[src/rtl/atm_client_sequencer.sv]
// Host-side sequencer that walks an ATM controller through one transaction
// (authenticate, select operation, complete) and holds the result until the host takes it.
module atm_client_sequencer #(
    parameter int unsigned TIMEOUT_CYCLES = 64,
    parameter logic [3:0]  IDLE_ACC       = 4'hF,
    parameter logic        LANG           = 1'b0
) (
    input  logic        clk,
    input  logic        rst,
    input  logic        req_valid,
    output logic        req_ready,
    input  logic [2:0]  req_op,
    input  logic [3:0]  req_acc,
    input  logic [13:0] req_pin,
    input  logic [13:0] req_new_pin,
    input  logic [15:0] req_amount,
    output logic        rsp_valid,
    input  logic        rsp_ready,
    output logic [1:0]  rsp_status,
    output logic        rsp_success,
    output logic [31:0] rsp_balance,
    output logic [15:0] txn_count,
    output logic [3:0]  acc_num,
    output logic [13:0] pin,
    output logic [13:0] newPin,
    output logic [15:0] amount,
    output logic [2:0]  operation,
    output logic        language,
    input  logic [2:0]  atm_state,
    input  logic        atm_success,
    input  logic [31:0] atm_balance
);

    localparam logic [2:0] AtmWaiting = 3'd0;
    localparam logic [2:0] AtmAuth    = 3'd1;
    localparam logic [2:0] AtmMenu    = 3'd2;

    localparam logic [1:0] StatusOk       = 2'd0;
    localparam logic [1:0] StatusAuthFail = 2'd1;
    localparam logic [1:0] StatusTimeout  = 2'd2;
    localparam logic [1:0] StatusBadOp    = 2'd3;

    localparam logic [7:0] TimeoutLim = TIMEOUT_CYCLES[7:0];

    typedef enum logic [2:0] {
        S_IDLE,
        S_AUTH,
        S_MENU,
        S_OP,
        S_DONE,
        S_RESP
    } state_e;

    state_e      state_q, state_d;
    logic [7:0]  timer_q, timer_d;
    logic        seen_auth_q, seen_auth_d;
    logic [3:0]  acc_q, acc_d;
    logic [13:0] pin_q, pin_d;
    logic [13:0] new_pin_q, new_pin_d;
    logic [15:0] amount_q, amount_d;
    logic [2:0]  op_q, op_d;
    logic [1:0]  status_q, status_d;
    logic        success_q, success_d;
    logic [31:0] balance_q, balance_d;
    logic [15:0] txn_count_q, txn_count_d;

    logic [7:0] timer_inc;
    logic       timeout;
    logic       waiting;
    logic       op_valid;

    assign timer_inc = timer_q + 8'd1;
    // The phase ends on the cycle its count reaches the limit, so a phase lasts at most
    // TIMEOUT_CYCLES cycles; a real ATM transition in that same cycle still wins.
    assign timeout   = (timer_inc == TimeoutLim);
    assign waiting   = (state_q == S_AUTH) || (state_q == S_MENU) || (state_q == S_OP);
    assign op_valid  = (req_op >= 3'd3) && (req_op <= 3'd6);

    always_comb begin
        state_d     = state_q;
        timer_d     = '0;
        seen_auth_d = seen_auth_q;
        acc_d       = acc_q;
        pin_d       = pin_q;
        new_pin_d   = new_pin_q;
        amount_d    = amount_q;
        op_d        = op_q;
        status_d    = status_q;
        success_d   = success_q;
        balance_d   = balance_q;
        txn_count_d = txn_count_q;

        case (state_q)
            S_IDLE: begin
                if (req_valid) begin
                    acc_d       = req_acc;
                    pin_d       = req_pin;
                    new_pin_d   = req_new_pin;
                    amount_d    = req_amount;
                    op_d        = req_op;
                    seen_auth_d = 1'b0;
                    if (op_valid) begin
                        state_d = S_AUTH;
                    end else begin
                        state_d   = S_RESP;
                        status_d  = StatusBadOp;
                        success_d = 1'b0;
                        balance_d = '0;
                    end
                end
            end
            S_AUTH: begin
                if (atm_state == AtmAuth) begin
                    seen_auth_d = 1'b1;
                end
                if (atm_state == AtmMenu) begin
                    state_d = S_MENU;
                end else if (atm_state == AtmWaiting && seen_auth_q) begin
                    state_d   = S_RESP;
                    status_d  = StatusAuthFail;
                    success_d = 1'b0;
                    balance_d = atm_balance;
                end else if (timeout) begin
                    state_d   = S_RESP;
                    status_d  = StatusTimeout;
                    success_d = 1'b0;
                    balance_d = '0;
                end
            end
            S_MENU: begin
                if (atm_state == op_q) begin
                    state_d = S_OP;
                end else if (timeout) begin
                    state_d   = S_RESP;
                    status_d  = StatusTimeout;
                    success_d = 1'b0;
                    balance_d = '0;
                end
            end
            S_OP: begin
                if (atm_state == AtmWaiting) begin
                    state_d = S_DONE;
                end else if (timeout) begin
                    state_d   = S_RESP;
                    status_d  = StatusTimeout;
                    success_d = 1'b0;
                    balance_d = '0;
                end
            end
            S_DONE: begin
                state_d   = S_RESP;
                status_d  = StatusOk;
                success_d = atm_success;
                balance_d = atm_balance;
            end
            S_RESP: begin
                if (rsp_ready) begin
                    state_d     = S_IDLE;
                    txn_count_d = txn_count_q + 16'd1;
                end
            end
            default: state_d = S_IDLE;
        endcase

        if (waiting && (state_d == state_q)) begin
            timer_d = timer_inc;
        end
    end

    always_ff @(posedge clk) begin
        if (rst) begin
            state_q     <= S_IDLE;
            timer_q     <= '0;
            seen_auth_q <= 1'b0;
            acc_q       <= '0;
            pin_q       <= '0;
            new_pin_q   <= '0;
            amount_q    <= '0;
            op_q        <= '0;
            status_q    <= '0;
            success_q   <= 1'b0;
            balance_q   <= '0;
            txn_count_q <= '0;
        end else begin
            state_q     <= state_d;
            timer_q     <= timer_d;
            seen_auth_q <= seen_auth_d;
            acc_q       <= acc_d;
            pin_q       <= pin_d;
            new_pin_q   <= new_pin_d;
            amount_q    <= amount_d;
            op_q        <= op_d;
            status_q    <= status_d;
            success_q   <= success_d;
            balance_q   <= balance_d;
            txn_count_q <= txn_count_d;
        end
    end

    assign req_ready   = (state_q == S_IDLE);
    assign rsp_valid   = (state_q == S_RESP);
    assign rsp_status  = status_q;
    assign rsp_success = success_q;
    assign rsp_balance = balance_q;
    assign txn_count   = txn_count_q;
    assign language    = LANG;

    always_comb begin
        acc_num   = IDLE_ACC;
        pin       = '0;
        newPin    = '0;
        amount    = '0;
        operation = '0;
        if (waiting) begin
            acc_num = acc_q;
            pin     = pin_q;
            newPin  = new_pin_q;
            amount  = amount_q;
        end
        if (state_q == S_MENU || state_q == S_OP) begin
            operation = op_q;
        end
    end

endmodule
[config.mk]
export PLATFORM = asap7
export DESIGN_NAME = atm_client_sequencer
export DESIGN_NICKNAME = d
export VERILOG_FILES = /design/src/rtl/atm_client_sequencer.sv
export SDC_FILE = /design/constraint.sdc
export NUM_CORES = 1
export LEC_CHECK = 0
export BUFFER_PORTS_ARGS = -buffer_cell BUFx2_ASAP7_75t_R
export CAP_MARGIN = 5
export CORE_UTILIZATION = 53
export CORNER = TC
export CTS_CLUSTER_DIAMETER = 40
export DETAILED_ROUTE_END_ITERATION = 8
export PLACE_DENSITY = 0.87
export SLEW_MARGIN = 5
export SYNTH_ARGS = -nofsm -noshare
export SYNTH_HDL_FRONTEND = slang
export SYNTH_SLANG_ARGS = --single-unit
[constraint.sdc]
# times in ps, capacitances in fF
create_clock -name clk -period 700 [get_ports clk]
set_input_delay 140 -clock clk [delete_from_list [all_inputs] [get_ports clk]]
set_output_delay 140 -clock clk [all_outputs]
set_load 0.5 [all_outputs]
==> flow_metrics.tcl, run 1 <==
set metrics [dict create \
    layout-drive-gt1-share_pct 47.1 \
    dp_slack_ps 233 \
    final_net_count 872 \
    p_comb_share_pct 21.1 \
    final.min_clock_period_ps 532 \
    clock.fmax_ghz 1.88 \
    ctsResizeCount 0 \
    finalHoldViolCount 0 \
    regArea_um2 33.2 \
    clockBufferDepth 2 \
    die-area_um2 204 \
    arrival_ps 392 \
    ys_seq_area_share_pct 41.5 \
    die_w_um 14.3 \
    synth_cell_types 40 \
    clkTransAtPathRegs_ps 14 \
    grt_overflow 0 \
    die_h_um 14.3 \
    end_kind "output port" \
    fin_crit_sh_pct 76.0 \
    async_flop_share_pct 0 \
    hold_slack_ps 57.8 \
    hold_class "reg2reg" \
    synthesis.instances 613 \
    vias_per_cell 7.02 \
    ys_top_cells_by_count "114 x DFFHQNx1, 87 x OA211x2, 70 x AO21x1, 69 x NAND2x1, 58 x INVx1" \
    worst_slew_pin_slew_ps 253 \
    worst-setup-path-type "reg2out" \
    fin_tns_setup_ps 0 \
    pwr-share-clk_pct 40.3 \
    synth_flop_cell "DFFHQNx1" \
    cts-root-buf "BUFx4" \
    critical_path.startpoint_type "flop" \
    grt_pass1_vias 5973 \
    power.leakage_nw 94.4 \
    wl_m2_um 618 \
    dr.pass1.iters 4 \
    switching_power_mw 0.160 \
    ios 196 \
    seqPwrFrac_pct 38.6 \
    routed-wl-m3_um 770 \
    highest_layer "M5" \
    cts_tree "built" \
    clk_latency_ps 82 \
    rows 45 \
    required_ps 560 \
    run_status "finished clean" \
    hpwl_um 1270 \
    fillers 717 \
    portBuffers 194 \
    drc 0 \
    relSlewSlack_pct 20.9 \
    slew_violations 0 \
    synth_warnings 1 \
    wl_um 1740 \
    avgSynthCellArea_um2 0.131 \
    power.density_nw_per_um2 6150 \
    synth_nets 704 \
    cts_buffers 17 \
    clock_sinks 114 \
    htreeDepth 4 \
    peakVddDrop_uv 2130 \
    grt_pass1_wl_um 2810 \
    rrSetupSlack_ps 292 \
    hold_buffers 0 \
    rsz0062_at_grt "no" \
    drtAntennaViolNets 0 \
    setup_viol 0 \
    worstPathMaxFanout 44 \
    switching_share_pct 26.3 \
    drt-initial-drc-count 171 \
    grt_usage_pct 10.4 \
    gp_congestion 0.598 \
    multi_input_area_um2 39.8 \
    fin_ws_ps 168 \
    netlist.area_leader.share_pct 41.5 \
    cts_setup_buffers 0 \
    antenna_cells 0 \
    area_delta_synth_final_pct 23.6 \
    netlist_area_um2 80.0 \
    m4_length_um 256 \
    ys_ff_latch 114 \
    grt_max_degree 107 \
    start_util_pct 53.7 \
    coreArea_um2 149 \
    skew_ps 4.48 \
    yosysTopAreaCell "DFFHQNx1" \
    cap_violations 0 \
    synth.most_common_cell "DFFHQNx1" \
    synth_area_leaders "DFFHQNx1 42%, OA211x2 13%, AO21x1 7.7%" \
    vias 6210 \
    wl_per_cell_um 1.96 \
    p_int_mw 0.449 \
]
[power groups by stage]
| stage | Clock [mW] | Combinational, mW | Sequential [mW] |
|---|---|---|---|
| after floorplan | 0 | 0.107 | 0.237 |
| after global placement | 0 | 0.124 | 0.240 |
| after detailed placement | 0 | 0.127 | 0.241 |
| after CTS | 0.247 | 0.127 | 0.235 |
| after global routing | 0.254 | 0.135 | 0.236 |
| final | 0.245 | 0.128 | 0.235 |
[flip-flops by register name, indices dropped and copies added, names as in the netlist, 4 cells and up]
signal       count
timer_q          8
acc_q            4
amount_q        16
pin_q           14
rsp_balance     32
new_pin_q       14
txn_count       16
[critical path, cell delays in order, from the launching register on]
cell	delay, ps
DFFHQNx1	101
NAND2x1	33
NAND2x1	18
BUFx3	77
NOR2x1	29
BUFx2	27
[kinds of logic (layout without fill, tap and decap cells)]
family,after synthesis,count (layout),synth area share (%)
and+or+nand+nor,194,194,22.3
other,1,1,0.0547
DFF,114,114,41.5
AOI/OAI and AO/OA,181,181,24.6
xor gates and xnor gates,14,14,2.81
buffers and inverters,109,290,8.62
[per-layer routing]
layer  track usage [%]  vias up
M1                   -     2437
M2                21.9     3189
M3                18.8      473
M4                6.25      111
M5                4.44        0
M6                   0        0
M7                   0        -
[metrics by stage]
stage,instances,util (%),power [mW],instance area (µm²)
after global routing,884,66.4,0.624,98.9
after detailed placement,852,62.5,0.367,93.1
after global placement,852,62.5,0.365,93.1
final,884,66.4,0.609,98.9
after CTS,884,66.4,0.610,98.9
after floorplan,613,-,0.344,80.0
[layout by cell type, fill, tap and decap left out, drive strengths merged, types with 2 or more instances in the layout]
cell	instances
OA211	87
OAI21	7
AO211	2
AND4	10
INV	64
NOR2	49
AND3	17
OR2	7
XNOR2	6
AO21	70
AND2	11
DFFHQN	114
BUF	226
OA21	4
NAND2	70
OR5	5
OR4	8
AOI211	2
AOI21	5
XOR2	8
OR3	15
[final timing paths]
path	startpoint	to	cells after the start
max	state_q[0]$_SDFF_PP0_	pin[1]	5
min	txn_count[7]$_SDFFE_PP0P_	txn_count[7]$_SDFFE_PP0P_	1
max reg2reg	state_q[0]$_SDFF_PP0_	timer_q[6]$_SDFF_PP0_	6
min reg2reg	txn_count[7]$_SDFFE_PP0P_	txn_count[7]$_SDFFE_PP0P_	1
[area by class of cell]
cell class                 count  share of cell area (%)
timing repair buffer         198                    14.7
multi-input combinational    389                    40.3
inverter                      60                    2.81
clock buffer                  28                    5.61
tap                           90                    2.65
sequential                   114                    33.6
clock inverter                 4                   0.295
tie                            1                  0.0442
Note: power is estimated with default switching activity, not from simulation.
==> run 2, diff against run 1 <==
--- a/config.mk
+++ b/config.mk
@@ -5,13 +5,14 @@
 export SDC_FILE = /design/constraint.sdc
 export NUM_CORES = 1
 export LEC_CHECK = 0
+export ABC_AREA = 1
 export BUFFER_PORTS_ARGS = -buffer_cell BUFx2_ASAP7_75t_R
 export CAP_MARGIN = 5
-export CORE_UTILIZATION = 53
+export CORE_UTILIZATION = 49
 export CORNER = TC
 export CTS_CLUSTER_DIAMETER = 40
 export DETAILED_ROUTE_END_ITERATION = 8
-export PLACE_DENSITY = 0.87
+export PLACE_DENSITY = 0.83
 export SLEW_MARGIN = 5
 export SYNTH_ARGS = -nofsm -noshare
 export SYNTH_HDL_FRONTEND = slang
==> constraint.sdc (replaced) <==
# times in ps, capacitances in fF
create_clock -name clk -period 430 [get_ports clk]
set_input_delay 86 -clock clk [delete_from_list [all_inputs] [get_ports clk]]
set_output_delay 86 -clock clk [all_outputs]
set_load 0.5 [all_outputs]
==> run 2 against run 1 <==
Die area increased by 17%. Non-clock buffer count increased by 8. Clock skew increased by 0.23 ps. Power increased by 64%. Largest cell class unchanged.
==> flow_metrics.tcl, run 2 <==
set metrics [dict create \
    slew_violations 0 \
    hold_class "in2reg" \
    drc 0 \
    power_mw 1.00 \
    area_delta_synth_final_pct 22.9 \
    antenna_cells 0 \
    worstPathMaxFanout 20 \
    p_comb_share_pct 22.3 \
    switching_power_mw 0.306 \
    skew_ps 4.71 \
    start_util_pct 49.9 \
    clk_latency_ps 83 \
    rows 49 \
    dr.pass1.iters 4 \
    clock_sinks 114 \
    worst-setup-path-type "reg2out" \
    drtAntennaViolNets 0 \
    fin_crit_sh_pct 96.7 \
    portBuffers 194 \
    grt_pass1_wl_um 2990 \
    vias 6624 \
    m4_length_um 282 \
    grt_overflow 0 \
    power.leakage_nw 102 \
    synthesis.instances 706 \
    fillers 928 \
    routed-wl-m3_um 809 \
    netlist_area_um2 88.4 \
    ys_top_cells_by_count "114 x DFFHQNx1, 109 x NAND2x1, 84 x OA211x2, 72 x INVx1, 64 x NOR2x1" \
    power.density_nw_per_um2 9210 \
    end_kind "output port" \
    largest_reg_flops 32 \
    die-area_um2 238 \
    synth_flop_cell "DFFHQNx1" \
    synth_nets 797 \
    pwr-share-clk_pct 39.9 \
    critical_path.startpoint_type "flop" \
    dp_slack_ps 69.0 \
    switching_share_pct 30.5 \
    clkTransAtPathRegs_ps 17 \
    wl_per_cell_um 1.89 \
    ys_ff_latch 114 \
    seqPwrFrac_pct 37.8 \
    die_w_um 15.4 \
    async_flop_share_pct 0 \
    fin_tns_setup_ps 0 \
    ys_seq_area_share_pct 37.6 \
    grt_usage_pct 9.55 \
    drt-initial-drc-count 179 \
    worst_slew_pin_slew_ps 167 \
    mostFrequentLayoutCells "194 x BUFx2, 112 x DFFHQNx1, 109 x NAND2x1, 84 x OA211x2, 70 x INVx1" \
    die_h_um 15.4 \
    required_ps 344 \
    ios 196 \
    cts_tree "built" \
    synth_cell_types 30 \
    cts_buffers 17 \
    run_status "finished clean" \
    peakVddDrop_uv 3730 \
    dpl_cell_area_um2 103 \
    layout_commonest_cell "BUFx2" \
    setup_viol 0 \
    multi_input_area_um2 47.9 \
    synth.most_common_cell "DFFHQNx1" \
    vias_per_cell 6.68 \
    grt_max_degree 104 \
    synth_area_leaders "DFFHQNx1 38%, OA211x2 11%, NAND2x1 11%" \
    coreArea_um2 177 \
    grt_pass1_vias 6286 \
    clock.fmax_ghz 2.41 \
    arrival_ps 330 \
    fin_ws_ps 14.3 \
    gp_congestion 0.597 \
    wl_um 1870 \
    final_net_count 972 \
    relSlewSlack_pct 47.8 \
    htreeDepth 4 \
    wl_m2_um 709 \
    final_area_um2 109 \
    rsz0062_at_grt "no" \
    final.min_clock_period_ps 416 \
    cts-root-buf "BUFx4" \
    hpwl_um 1320 \
    synth_warnings 1 \
    rrSetupSlack_ps 73 \
    layout-drive-gt1-share_pct 44.3 \
    regArea_um2 33.3 \
    netlist.area_leader.share_pct 37.6 \
    finalHoldViolCount 0 \
    p_int_mw 0.696 \
    avgSynthCellArea_um2 0.125 \
    clockBufferDepth 2 \
    yosysTopAreaCell "DFFHQNx1" \
    fin_util_pct 61.3 \
    cap_violations 0 \
]
run 2: power groups by stage:
stage,Combinational [mW],Sequential (mW),Clock (mW)
global route,0.235,0.380,0.413
global placement,0.219,0.389,0
detailed placement,0.221,0.389,0
finish,0.224,0.379,0.399
floorplan,0.182,0.386,0
CTS,0.224,0.379,0.402
run 2: kinds of logic (layout without fill, tap and decap cells):
| kind of cell | count (synthesis) | count (layout) | synth area share [%] |
|---|---|---|---|
| buffers and inverters | 125 | 313 | 8.21 |
| AOI/OAI and AO/OA | 189 | 189 | 24.4 |
| other | 1 | 1 | 0.0495 |
| DFF | 114 | 114 | 37.6 |
| and+or+nand+nor | 268 | 268 | 28.1 |
| xor gates and xnor gates | 9 | 9 | 1.63 |
run 2: per-layer routing:
| layer | GRT usage (%) | up-vias |
|---|---|---|
| M5 | 3.05 | 2 |
| M2 | 21.0 | 3410 |
| M6 | 0 | 0 |
| M1 | - | 2675 |
| M3 | 16.8 | 448 |
| M4 | 6.34 | 89 |
| M7 | 0 | - |
run 2: worst max-delay path, cell delays in order (launching register included):
cell and delay, ps:
DFFHQNx2 71, NAND2x2 23, AND2x2 37, INVx3 30, BUFx6f 40, NOR2x1 15
BUFx2 20
run 2: timing repair:
| action | CTS | global route |
|---|---|---|
| endpoints found under the setup margin | 32 | 32 |
| setup buffers | 1 | 1 |
| resized for setup | 2 | 1 |
| hold buffers | 0 | 0 |
run 2: area by class of cell:
class | instances | area share [%]
clock inverter | 10 | 0.939
sequential | 114 | 30.6
timing repair buffer | 206 | 14.2
tie | 1 | 0.0403
tap | 98 | 2.63
clock buffer | 22 | 4.39
inverter | 75 | 3.14
multi-input combinational | 466 | 44.0
run 2: per-stage QoR:
step	hold WS, ps	instances
finish	32.0	992
global route	28.3	992
CTS	31.8	991
detailed placement	53.9	958
global placement	53.2	958
floorplan	51.3	706
run 2: final timing paths:
check,from,to,cells after the start
worst max-delay path,state_q[1]$_SDFF_PP0_,amount[2],6
worst min-delay path,req_amount[1],amount_q[1]$_SDFFE_PP0P_,2
worst max register to register,state_q[2]$_SDFF_PP0_,txn_count[13]$_SDFFE_PP0P_,10
worst min register to register,rsp_status[1]$_SDFFE_PP0P_,rsp_status[1]$_SDFFE_PP0P_,1
==> run 3, diff against run 2 <==
--- a/config.mk
+++ b/config.mk
@@ -13,6 +13,7 @@
 export CTS_CLUSTER_DIAMETER = 40
 export DETAILED_ROUTE_END_ITERATION = 8
 export PLACE_DENSITY = 0.83
+export REMOVE_ABC_BUFFERS = 1
 export SLEW_MARGIN = 5
 export SYNTH_ARGS = -nofsm -noshare
 export SYNTH_HDL_FRONTEND = slang
==> run 3 against run 2 <==
Utilization shrank 0.12 points. Setup slack lost 3.2 ps. Power shrank 3.3%. Clock-buffer cell count shrank 2. Via count grew 0.95%. Critical path type unchanged. Largest cell class unchanged. Final cell count is the same.
==> flow_metrics.tcl, run 3 (synthesized netlist as in run 2, its figures left out) <==
set metrics [dict create \
    run_status "finished clean" \
    cts_buffers 17 \
    cts_tree "built" \
    grt_pass1_vias 6341 \
    drt-initial-drc-count 214 \
    rows 49 \
    worst-setup-path-type "reg2out" \
    wl_um 1850 \
    end_kind "output port" \
    start_util_pct 49.9 \
    layout-drive-gt1-share_pct 44.3 \
    final.min_clock_period_ps 419 \
    die_h_um 15.4 \
    critical_path.startpoint_type "flop" \
    hold_slack_ps 33.1 \
    clockBufferDepth 2 \
    power_mw 0.968 \
    dpl_cell_area_um2 103 \
    fillers 926 \
    arrival_ps 333 \
    cts-root-buf "BUFx4" \
    die_w_um 15.4 \
    power.leakage_nw 102 \
    mostFrequentLayoutCells "194 x BUFx2, 112 x DFFHQNx1, 109 x NAND2x1, 84 x OA211x2, 70 x INVx1" \
    vias_per_cell 6.74 \
    finalHoldViolCount 0 \
    setup_viol 0 \
    gp_congestion 0.571 \
    worst_slew_pin_slew_ps 201 \
    dp_slack_ps 71.2 \
    drc 0 \
    worstPathMaxFanout 42 \
    fin_ws_ps 11.1 \
    grt_max_degree 104 \
    power.density_nw_per_um2 8930 \
    portBuffers 194 \
    grt_overflow 0 \
    hpwl_um 1320 \
    slew_violations 0 \
    required_ps 344 \
    skew_ps 6.64 \
    antenna_cells 0 \
    clkTransAtPathRegs_ps 15 \
    final_area_um2 108 \
    largest_reg_flops 32 \
    grt_usage_pct 9.59 \
    peakVddDrop_uv 2920 \
    fin_crit_sh_pct 97.4 \
    area_delta_synth_final_pct 22.7 \
    vias 6687 \
    htreeDepth 4 \
    dr.pass1.iters 5 \
    wl_per_cell_um 1.87 \
    clk_latency_ps 83 \
    ios 196 \
    grt_pass1_wl_um 3020 \
    rsz0062_at_grt "no" \
    cap_violations 0 \
    die-area_um2 238 \
    dp_cells 957 \
    fin_util_pct 61.2 \
    final_net_count 972 \
    layout_commonest_cell "BUFx2" \
    relSlewSlack_pct 37.1 \
    stdcell_count 992 \
    drtAntennaViolNets 0 \
    coreArea_um2 177 \
    fin_tns_setup_ps 0 \
    hold_class "in2reg" \
    clock.fmax_ghz 2.39 \
    clock_sinks 114 \
]
-- run 3: changes by cell type in the layout (fill, tap and decap cells not counted), sizes merged --
cell / before / now
CKINVDC: 0 / 1
BUF: 228 / 226
INV: 85 / 86
-- run 3: per-layer routing --
metal	share of wire (%)	wire length (µm)	vias up	global-route usage, %
M7	0	0	-	0
M5	3.6	67	4	2.86
M4	18	340	87	7.61
M6	0	0	0	0
M1	-	-	2675	-
M3	40	749	475	15.5
M2	38	697	3446	21.7
-- run 3: final timing paths --
| path | start | end | slack (ps) | depth (start not counted) |
|---|---|---|---|---|
| hold / removal | req_pin[0] | pin_q[0]$_SDFFE_PP0P_ | 33 | 2 |
| hold reg to reg | rsp_status[1]$_SDFFE_PP0P_ | rsp_status[1]$_SDFFE_PP0P_ | 53 | 1 |
| setup reg to reg | state_q[0]$_SDFF_PP0_ | rsp_balance[30]$_SDFFE_PP0P_ | 63 | 9 |
| setup / recovery | state_q[1]$_SDFF_PP0_ | newPin[7] | 11 | 6 |
-- run 3: timing repair --
item / 4_1_cts / 5_1_grt
endpoints found under the hold margin: 0 / 0
pin swaps: 0 / 0
setup endpoints to repair: 42 / 42
hold buffers: 0 / 0
setup buffers: 1 / 2
resized for setup: 3 / 2
-- run 3: cell type report --
| type | count | area [µm²] | area share (%) |
|---|---|---|---|
| sequential | 114 | 33.3 | 30.7 |
| clock inverter | 12 | 1.36 | 1.25 |
| tap | 98 | 2.86 | 2.63 |
| multi-input combinational | 466 | 47.9 | 44.1 |
| inverter | 75 | 3.40 | 3.13 |
| tie | 1 | 0.0437 | 0.0403 |
| clock buffer | 20 | 4.13 | 3.80 |
| timing repair buffer | 206 | 15.5 | 14.3 |
-- run 3: power by group --
group | switching (mW) | internal (mW) | leakage (nW)
combinational | 0.130 | 0.0918 | 68.8
sequential | 0.0206 | 0.358 | 25.5
clock | 0.153 | 0.215 | 7.59
-- run 3: critical path, stage by stage, from the launching register on --
cell	delay, ps
DFFHQNx2	76
NAND2x2	24
AND2x2	36
INVx2	25
BUFx12f	35
NOR2x1	19
BUFx2	22
